[src/rtl/multicycle_mips.sv]
// Multi-cycle MIPS core: FETCH/DECODE/EXEC/MEM/WB over one shared ALU.
// Subset: add, sub, and, or, slt, lw, sw, beq, j, jal, jr.
// Ports:
//   clk, rst_n             clock, asynchronous active-low reset
//   IR_addr / IR           instruction address (= PC) / instruction word
//   RF_writedata / RF_we   register-file write data and commit strobe
//   dmem_req/we/addr/wdata data-memory request, held stable through MEM
//   dmem_rdata/dmem_ready  data-memory response; completes on req & ready
//   state                  FSM debug view (FETCH=0 .. WB=4)
module multicycle_mips #(
  parameter int unsigned DMEM_AW  = 7,
  parameter logic [31:0] RESET_PC = 32'h0000_0000
) (
  input  logic               clk,
  input  logic               rst_n,
  output logic [31:0]        IR_addr,
  input  logic [31:0]        IR,
  output logic [31:0]        RF_writedata,
  output logic               RF_we,
  output logic               dmem_req,
  output logic               dmem_we,
  output logic [DMEM_AW-1:0] dmem_addr,
  output logic [31:0]        dmem_wdata,
  input  logic [31:0]        dmem_rdata,
  input  logic               dmem_ready,
  output logic [2:0]         state
);

  localparam int unsigned XLEN = 32;
  localparam int unsigned RW   = 5;
  localparam int unsigned NREG = 32;

  localparam logic [5:0] OP_RTYPE = 6'h00;
  localparam logic [5:0] OP_J     = 6'h02;
  localparam logic [5:0] OP_JAL   = 6'h03;
  localparam logic [5:0] OP_BEQ   = 6'h04;
  localparam logic [5:0] OP_LW    = 6'h23;
  localparam logic [5:0] OP_SW    = 6'h2b;

  localparam logic [5:0] FN_JR  = 6'h08;
  localparam logic [5:0] FN_ADD = 6'h20;
  localparam logic [5:0] FN_SUB = 6'h22;
  localparam logic [5:0] FN_AND = 6'h24;
  localparam logic [5:0] FN_OR  = 6'h25;
  localparam logic [5:0] FN_SLT = 6'h2a;

  typedef enum logic [2:0] {
    S_FETCH  = 3'd0,
    S_DECODE = 3'd1,
    S_EXEC   = 3'd2,
    S_MEM    = 3'd3,
    S_WB     = 3'd4
  } state_t;

  typedef enum logic [2:0] {
    ALU_ADD, ALU_SUB, ALU_AND, ALU_OR, ALU_SLT
  } alu_op_t;

  state_t          st;
  logic [XLEN-1:0] pc, ir_reg, a, b, alu_out, mdr;
  logic [RW-1:0]   wr_addr;
  logic [XLEN-1:0] rf [NREG];

  // Instruction fields of the latched instruction
  logic [5:0]      opcode, funct;
  logic [RW-1:0]   rs, rt, rd;
  logic [XLEN-1:0] sext, jtarget;
  logic            r_alu;

  assign opcode  = ir_reg[31:26];
  assign rs      = ir_reg[25:21];
  assign rt      = ir_reg[20:16];
  assign rd      = ir_reg[15:11];
  assign funct   = ir_reg[5:0];
  assign sext    = {{16{ir_reg[15]}}, ir_reg[15:0]};
  assign jtarget = {pc[31:28], ir_reg[25:0], 2'b00};
  assign r_alu   = (opcode == OP_RTYPE) &&
                   (funct == FN_ADD || funct == FN_SUB || funct == FN_AND ||
                    funct == FN_OR  || funct == FN_SLT);

  assign IR_addr = pc;
  assign state   = st;

  // Shared ALU: PC+4 in FETCH, operation/address/branch target in EXEC
  logic [XLEN-1:0] alu_a, alu_b, alu_y;
  alu_op_t         alu_op;

  always_comb begin
    alu_a  = pc;
    alu_b  = XLEN'(4);
    alu_op = ALU_ADD;
    if (st == S_EXEC) begin
      if (opcode == OP_RTYPE) begin
        alu_a = a;
        alu_b = b;
        case (funct)
          FN_SUB:  alu_op = ALU_SUB;
          FN_AND:  alu_op = ALU_AND;
          FN_OR:   alu_op = ALU_OR;
          FN_SLT:  alu_op = ALU_SLT;
          default: alu_op = ALU_ADD;
        endcase
      end else if (opcode == OP_LW || opcode == OP_SW) begin
        alu_a = a;
        alu_b = sext;
      end else if (opcode == OP_BEQ) begin
        alu_b = {sext[XLEN-3:0], 2'b00};
      end
    end
  end

  always_comb begin
    alu_y = '0;
    case (alu_op)
      ALU_ADD: alu_y = alu_a + alu_b;
      ALU_SUB: alu_y = alu_a - alu_b;
      ALU_AND: alu_y = alu_a & alu_b;
      ALU_OR:  alu_y = alu_a | alu_b;
      ALU_SLT: alu_y = XLEN'($signed(alu_a) < $signed(alu_b));
      default: alu_y = '0;
    endcase
  end

  // Main FSM; RF_we/RF_writedata are loaded one edge ahead of the commit cycle
  always_ff @(posedge clk or negedge rst_n) begin
    if (!rst_n) begin
      st           <= S_FETCH;
      pc           <= RESET_PC;
      ir_reg       <= '0;
      a            <= '0;
      b            <= '0;
      alu_out      <= '0;
      mdr          <= '0;
      wr_addr      <= '0;
      RF_we        <= 1'b0;
      RF_writedata <= '0;
      dmem_req     <= 1'b0;
      dmem_we      <= 1'b0;
      dmem_addr    <= '0;
      dmem_wdata   <= '0;
    end else begin
      RF_we        <= 1'b0;
      RF_writedata <= '0;
      case (st)
        S_FETCH: begin
          ir_reg <= IR;
          pc     <= alu_y;
          st     <= S_DECODE;
        end
        S_DECODE: begin
          a  <= (rs == '0) ? '0 : rf[rs];
          b  <= (rt == '0) ? '0 : rf[rt];
          st <= S_EXEC;
          // jal commits its link during EXEC; PC already holds old PC+4
          if (opcode == OP_JAL) begin
            RF_we        <= 1'b1;
            RF_writedata <= pc;
            wr_addr      <= RW'(31);
          end
        end
        S_EXEC: begin
          st <= S_FETCH;
          if (r_alu) begin
            alu_out      <= alu_y;
            RF_we        <= 1'b1;
            RF_writedata <= alu_y;
            wr_addr      <= rd;
            st           <= S_WB;
          end else if (opcode == OP_RTYPE && funct == FN_JR) begin
            pc <= a;
          end else if (opcode == OP_LW || opcode == OP_SW) begin
            alu_out    <= alu_y;
            dmem_req   <= 1'b1;
            dmem_we    <= (opcode == OP_SW);
            dmem_addr  <= alu_y[DMEM_AW+1:2];
            dmem_wdata <= b;
            st         <= S_MEM;
          end else if (opcode == OP_BEQ) begin
            if (a == b) pc <= alu_y;
          end else if (opcode == OP_J || opcode == OP_JAL) begin
            pc <= jtarget;
          end
        end
        S_MEM: begin
          if (dmem_ready) begin
            dmem_req <= 1'b0;
            dmem_we  <= 1'b0;
            if (opcode == OP_LW) begin
              mdr          <= dmem_rdata;
              RF_we        <= 1'b1;
              RF_writedata <= dmem_rdata;
              wr_addr      <= rt;
              st           <= S_WB;
            end else begin
              st <= S_FETCH;
            end
          end
        end
        S_WB:    st <= S_FETCH;
        default: st <= S_FETCH;
      endcase
    end
  end

  // Register file; r0 writes are dropped
  always_ff @(posedge clk or negedge rst_n) begin
    if (!rst_n) begin
      for (int i = 0; i < NREG; i++) rf[i] <= '0;
    end else if (RF_we && wr_addr != '0) begin
      rf[wr_addr] <= RF_writedata;
    end
  end

  // ALUOut/MDR are architectural copies; shamt and address-truncated bits are not consumed
  logic unused_bits;
  assign unused_bits = ^{ir_reg[10:6], alu_y[XLEN-1:DMEM_AW+2], alu_y[1:0], alu_out, mdr};

endmodule

[config.mk]
export PLATFORM = ihp-sg13g2
export DESIGN_NAME = multicycle_mips
export DESIGN_NICKNAME = d
export VERILOG_FILES = /design/src/rtl/multicycle_mips.sv
export SDC_FILE = /design/constraint.sdc
export NUM_CORES = 2
export LEC_CHECK = 0
export BUFFER_PORTS_ARGS = -buffer_cell sg13g2_buf_2
export CAP_MARGIN = 10
export CORE_ASPECT_RATIO = 0.7
export CORE_MARGIN = 25
export CORE_UTILIZATION = 65
export DETAILED_ROUTE_END_ITERATION = 8
export PLACE_DENSITY = 0.83
export SLEW_MARGIN = 25
export SYNTH_ARGS = -nofsm -noshare
export SYNTH_HDL_FRONTEND = slang
export SYNTH_SLANG_ARGS = --single-unit
[constraint.sdc]
create_clock -name clk -period 8.6 [get_ports clk]
set_input_delay 1.72 -clock clk [delete_from_list [all_inputs] [get_ports clk]]
set_output_delay 1.72 -clock clk [all_outputs]
set_load 0.005 [all_outputs]
== After elaboration in Yosys (flattened, before gate mapping) ==
Cells that the tools add are included.

* Output and inout port bits: 109
* Bits of input ports: 67
* Flip-flop bits (word level): 1234
* Logic and storage cells: 173

* $lt $le $gt $ge: 5
* Muxes and demuxes: 59
* Equal/unequal tests: 31
* Add/sub/neg operators: 2
* Bitwise logic cells: 7
* Reduce and logical (&&, ||, !) cells: 24

{| class="wikitable"
|+ Operators by type and width
! kind !! number
|-
| 1024-bit bitwise mux || 1
|-
| 32-bit two-way mux || 23
|-
| 32-bit binary-select mux with 5-bit select || 2
|-
| 32-bit demux with 5-bit select || 1
|-
| 32-bit one-hot mux with 5 select lines || 1
|-
| 32-bit one-hot mux with 3 select lines || 1
|-
| 32-bit one-hot mux with 2 select lines || 1
|-
| 6-bit equality test (second input constant) || 7
|-
| 32-bit adder || 1
|-
| 32-bit bitwise AND || 1
|-
| 32-bit equality test || 1
|-
| 32-bit less-than comparator || 1
|-
| 32-bit OR || 1
|-
| 32-bit subtractor || 1
|-
| 28-bit two-way mux || 1
|-
| 3-bit one-hot mux with 4 select lines || 2
|-
| 5-bit two-way mux || 4
|-
| 5-bit AND reduction || 4
|-
| 6-bit greater-or-equal comparator (second input constant) || 3
|-
| 5-bit NOT with 6-bit output || 3
|-
| 3-bit two-way mux || 5
|-
| 5-bit one-hot mux with 3 select lines || 1
|-
| 3-bit by 2-bit equality test with 1-bit output (second input constant) || 4
|-
| 6-bit by 2-bit equality test with 1-bit output (second input constant) || 2
|-
| 25 further kinds || 56
|}

== Depth between registers and ports, before layout ==
* Depth in word-level cells: 13
* Depth in mapped cells: 27
* Gate-level depth less buffers: 16

== Worst setup path before layout ==
OpenSTA, ideal clock, no wires.

* Kind: register to register
* Start: register ir_reg[27]
* End: register pc[28] (netlist: IR_addr[28])
* Setup time: 0.124 ns
* Stages on the path, launching flop included: 28
* Arrival: 2.910 ns
* Slack: 5.565 ns
* Required time: 8.476 ns
* Path buffers: 11
* Period minus slack after synthesis: 3.035 ns
* Path through: dfrbpq_1 buf_8 or4_1 buf_4 o21ai_1 buf_4 buf_4 nand3_1 and2_1 buf_1 a21oi_2 a22oi_1 or3_1 buf_8 a221oi_1 buf_4 a221oi_1 buf_4 o21ai_1 buf_4 a221oi_1 buf_4 a221oi_1 buf_4 or3_1 nand4_1 a22oi_1 o21ai_1

* Cells in the longest elaborated chain, start to end: 13
* Elaborated cells between the ends (all ways): 37
* Those cells by class: add/sub (2); eq/ne (11); mux (16); bitwise (2); reduce/logical (6)

{| class="wikitable"
|+ RTL lines
! item !! line !! source
|-
| from (decl) || 60 || <nowiki>logic [XLEN-1:0] pc, ir_reg, a, b, alu_out, mdr;</nowiki>
|-
| from (signal assigned) || 129 || <nowiki>ir_reg <= '0;</nowiki>
|-
| from (signal assigned) || 146 || <nowiki>ir_reg <= IR;</nowiki>
|-
| 6-bit by 3-bit equality test with 1-bit output or 6-bit equality test (tied branches) || n/a ||
|-
| 32-bit two-way mux or 1-bit logical OR (tied branches) || 106, 103, 171 ||
|-
| 32-bit two-way mux || 103 || <nowiki>end else if (opcode == OP_LW || opcode == OP_SW) begin</nowiki>
|-
| 32-bit two-way mux || 93 || <nowiki>if (opcode == OP_RTYPE) begin</nowiki>
|-
| 32-bit two-way mux || 92 || <nowiki>if (st == S_EXEC) begin</nowiki>
|-
| 32-bit subtractor, or another cell as far along || 116 || <nowiki>ALU_SUB: alu_y = alu_a - alu_b;</nowiki>
|-
| 32-bit one-hot mux with 5 select lines || 114 || <nowiki>case (alu_op)</nowiki>
|-
| 32-bit two-way mux || 179 || <nowiki>if (a == b) pc <= alu_y;</nowiki>
|-
| 32-bit two-way mux || 178 || <nowiki>end else if (opcode == OP_BEQ) begin</nowiki>
|-
| 32-bit two-way mux || 171 || <nowiki>end else if (opcode == OP_LW || opcode == OP_SW) begin</nowiki>
|-
| 32-bit two-way mux || 169 || <nowiki>end else if (opcode == OP_RTYPE && funct == FN_JR) begin</nowiki>
|-
| 32-bit two-way mux || 163 || <nowiki>if (r_alu) begin</nowiki>
|-
| 32-bit one-hot mux with 2 select lines || 144 || <nowiki>case (st)</nowiki>
|-
| to (signal assigned) || 147 || <nowiki>pc <= alu_y;</nowiki>
|-
| to (signal assigned) || 179 ||
|-
| to (signal assigned) || 181 || <nowiki>pc <= jtarget;</nowiki>
|-
| to (decl) || 60 ||
|}

Several ways; a longest one is shown, not always the timed one. The select of a mux whose other input is x is not followed.
A chain may end at the register's enable or synchronous reset.

== Worst setup path after layout ==
Ends and elaborated chain as after synthesis.

==> flow_summary_export.csv <==
group,metric,value,unit
status,status,"complete, but fails checks",
status,violations,"fanout limit",
routing,vias,52550,
routing,viasPerCell,8.776,
worst_setup_path,critPathBufInv,3,
placed_design,place_area,126600,um2
logic_synthesis,syn_area_per_cell,22.56,um2
floorplanning,chipHeight,416.9,um
logic_synthesis,yosys-top-cells-count,"dfrbpq_1 (1202), mux2_1 (1157), buf_1 (705), mux4_1 (576), o21ai_1 (328)",
timing,setup_viol,0,
clock_network,cts_buffer_depth,4,
placed_design,place_congestion,0.6375,
timing,fin_crit_sh,54.61,%
clock_network,root_buffer,"buf_16",
clock_network,cts.clk_slew.worst_paths,20,ps
worst_setup_path,worstPathRequired,8880,ps
global_routing,antenna_found_initial,0,
timing,layout_min_cycle_time,4696,ps
global_routing,grt_first_pass_wirelength,452.1,mm
logic_synthesis,synth_area,125000,um2
finish,nFillCells,7059,
routing,antenna_left,0,
logic_synthesis,synth_comb_area_leader,"multiplexers",
floorplanning,ios,176,
timing,finalWorstSetupSlack,3904,ps
worst_setup_path,r2r_cells,19,
worst_setup_path,cp_slowest_stage_delay,580,ps
logic_synthesis,synthCells,5539,
worst_setup_path,slowest_stage,"a221oi_1",
timing,drv_slew,0,
worst_setup_path,endpoint,"IR_addr[28]$_DFFE_PN0P_",
floorplanning,die_area,239300,um2
routing,drt_pass1_iterations,7,
routing,metal3_length,148.1,mm
finish,largest_reg_flops,992,
routing,wl,319.9,mm
timing,final_hold_viol_count,0,
timing,drv_fanout,1,
floorplanning,num_rows,96,
placed_design,port_buffers,175,
routing,wl_metal2,139.9,mm
worst_setup_path,cp.depth,19,
worst_setup_path,r2r_setup_slack,3900,ps
timing,worst_pin_slew,1129,ps
routing,post_drt_wl_per_cell,53.42,um
worst_setup_path,start_kind,"flip-flop",
finish,area_growth_syn_to_layout,8.909,%
timing,max_freq,0.2129,GHz
logic_synthesis,synth-compound-area-share,6.248,%
routing,metal4_length,27.29,mm
clock_network,cts_setup_buffers,0,
logic_synthesis,synth_ff_type,"dfrbpq_1",
clock_network,cts_tree,"built",
logic_synthesis,ys_types,34,
logic_synthesis,ys_seq_area_share,47.12,%
pwr,p_leak,4.452,uW
clock_network,clock_latency,430,ps
clock_network,numCtsBuffers,200,
worst_setup_path,critPathLaunch,"ir_reg[27]$_DFFE_PN0P_",
finish,drive_gt1_share,6.680,%
global_routing,groute.usage.overall,16.62,%
floorplanning,num_tap_cells,0,
finish,final_area,136100,um2
worst_setup_path,rr_endpoint,"IR_addr[28]$_DFFE_PN0P_",
finish,largest-register,"rf",
logic_synthesis,synth_seq_cells,1202,
worst_setup_path,worstSetupPathType,"reg -> reg",
logic_synthesis,synth.area.top_cells,"dfrbpq_1 (47%), mux4_1 (18%), mux2_1 (17%), buf_1 (4.1%), o21ai_1 (2.4%)",
global_routing,grt-ovfl-total,0,
timing,slew_headroom,54.98,%
floorplanning,core,189900,um2
worst_setup_path,crit_path_cell_trace,"nor4_2 -> a21oi_2 -> buf_1 -> buf_1 -> o21ai_1 -> nand3_1 -> a21o_1 -> a22oi_1 -> or3_1 -> a221oi_1 -> a221oi_1 -> buf_1 -> o21ai_1 -> a221oi_1 -> a221oi_1 -> or2_1 -> a221oi_1 -> a22oi_1 -> o21ai_1",
logic_synthesis,ys_warn_count,1,
global_routing,grt_max_degree,17,
logic_synthesis,synth-simple-area-share,6.079,%
pwr,vdd_drop_max,3.699,mV
worst_setup_path,endpoint_kind,"flip-flop",
floorplanning,dieWidth,574.1,um
worst_setup_path,crit_fanout,8,
timing,rsz0062_at_grt,"false",
run,maxCapViolCount,0,
finish,antenna_cells,0,
worst_setup_path,crit_top_cell,"a221oi_1",
timing,fin_skew,20.91,ps
logic_synthesis,synth.most_common_cell,"dfrbpq_1",
logic_synthesis,yosysTopAreaCellShare,47.12,%
routing,post-route-drc-count,0,
worst_setup_path,arrival,4970,ps
clock_network,clkSinkCount,1202,
routing,drtIter0Drc,4978,
logic_synthesis,yosysTopAreaCell,"dfrbpq_1",
logic_synthesis,syn-num-nets,5606,
placed_design,dp_hpwl,233.1,mm
clock_network,cts_resized,0,
clock_network,htree_levels,5,
logic_synthesis,synth-xor-area-share,0.8131,%
worst_setup_path,crit_family,"compound AO/OA/AOI/OAI gates",
floorplanning,initial_core_util,65.82,%
clock_network,cts_hold_buf,0,
logic_synthesis,synthMuxAreaShare,34.36,%
finish,layout.nets,6047,
timing,setup_tns,0,ps
global_routing,grt_pass1_vias,51470,
pwr,powerDensity,152.1,nW/um2
hold_path,hold_class,"reg -> reg",
worst_setup_path,r2r_start,"ir_reg[27]$_DFFE_PN0P_",
placed_design,pre_cts_ws,4128,ps
==> cells by family after synthesis <==
group,after synthesis
multiplexers,1733
flip-flops,1202
buffers and inverters,892
AND/OR/NAND/NOR,878
AO/OA/AOI/OAI,764
XOR/XNOR,70
==> layer usage <==
| metal | part of all wire [%] | GRT usage (%) |
|---|---|---|
| Metal3 | 46 | 27.91 |
| Metal2 | 44 | 36.91 |
| Metal5 | 1.4 | 0.6261 |
| Metal4 | 8.5 | 1.945 |
==> tightest hold or removal path, delay by kind of cell, from the launching register on <==
kind | cells | cell delay, ps
DFF | 1 | 170
AOI/OAI and AO/OA | 1 | 40
and+or+nand+nor | 1 | 60
==> how the worst min path moves through the flow <==
stage                             start                        to  slack (ps)  cells after the start
3_5_place_dp   dmem_addr[4]$_DFFE_PN0P_  dmem_addr[4]$_DFFE_PN0P_         290                      2
2_1_floorplan       dmem_we$_DFFE_PN0P_       dmem_we$_DFFE_PN0P_         280                      2
5_1_grt        dmem_addr[4]$_DFFE_PN0P_  dmem_addr[4]$_DFFE_PN0P_         320                      2
6_report       dmem_addr[4]$_DFFE_PN0P_  dmem_addr[4]$_DFFE_PN0P_         310                      2
3_3_place_gp   dmem_addr[3]$_DFFE_PN0P_  dmem_addr[3]$_DFFE_PN0P_         290                      2
4_1_cts        dmem_addr[4]$_DFFE_PN0P_  dmem_addr[4]$_DFFE_PN0P_         300                      2
==> power by group <==
part	switching [uW]	internal, uW
logic	3060	3810
clock network	1800	3550
registers	400	8080
total	5260	15400
==> stage by stage <==
stage | hold WS, ps | total power (uW) | utilization [%] | cells
final | 306.0 | 20710 | 71.69 | 5988
after global placement | 294.6 | 15090 | 66.67 | 5778
after global routing | 320.2 | 21030 | 71.69 | 5988
after floorplan | 279.8 | 13630 | - | 5539
after detailed placement | 294.8 | 15170 | 66.67 | 5778
after CTS | 302.3 | 20450 | 71.69 | 5988
==> cells in the final DEF, fill, tap and decap left out, types with 54 or more instances in the layout <==
| cell | count |
|---|---|
| buf_2 | 175 |
| a22oi_1 | 139 |
| a21oi_1 | 155 |
| a21o_1 | 79 |
| dfrbpq_1 | 1202 |
| nand2b_1 | 113 |
| nor2_1 | 159 |
| o21ai_1 | 328 |
| inv_1 | 109 |
| mux4_1 | 576 |
| nand2_1 | 246 |
| buf_1 | 847 |
| nand3_1 | 108 |
| buf_16 | 210 |
| a221oi_1 | 54 |
| mux2_1 | 1157 |
==> area by class of cell <==
| type | instances | area [um2] | area share, % |
|---|---|---|---|
| Multi-Input combinational cell | 3445 | 59370 | 43.62 |
| Inverter | 109 | 593.3 | 0.4359 |
| Timing Repair Buffer | 1022 | 7735 | 5.683 |
| Clock buffer | 210 | 9526 | 6.999 |
| Sequential cell | 1202 | 58880 | 43.26 |
Power figures use the tool's default switching activity.
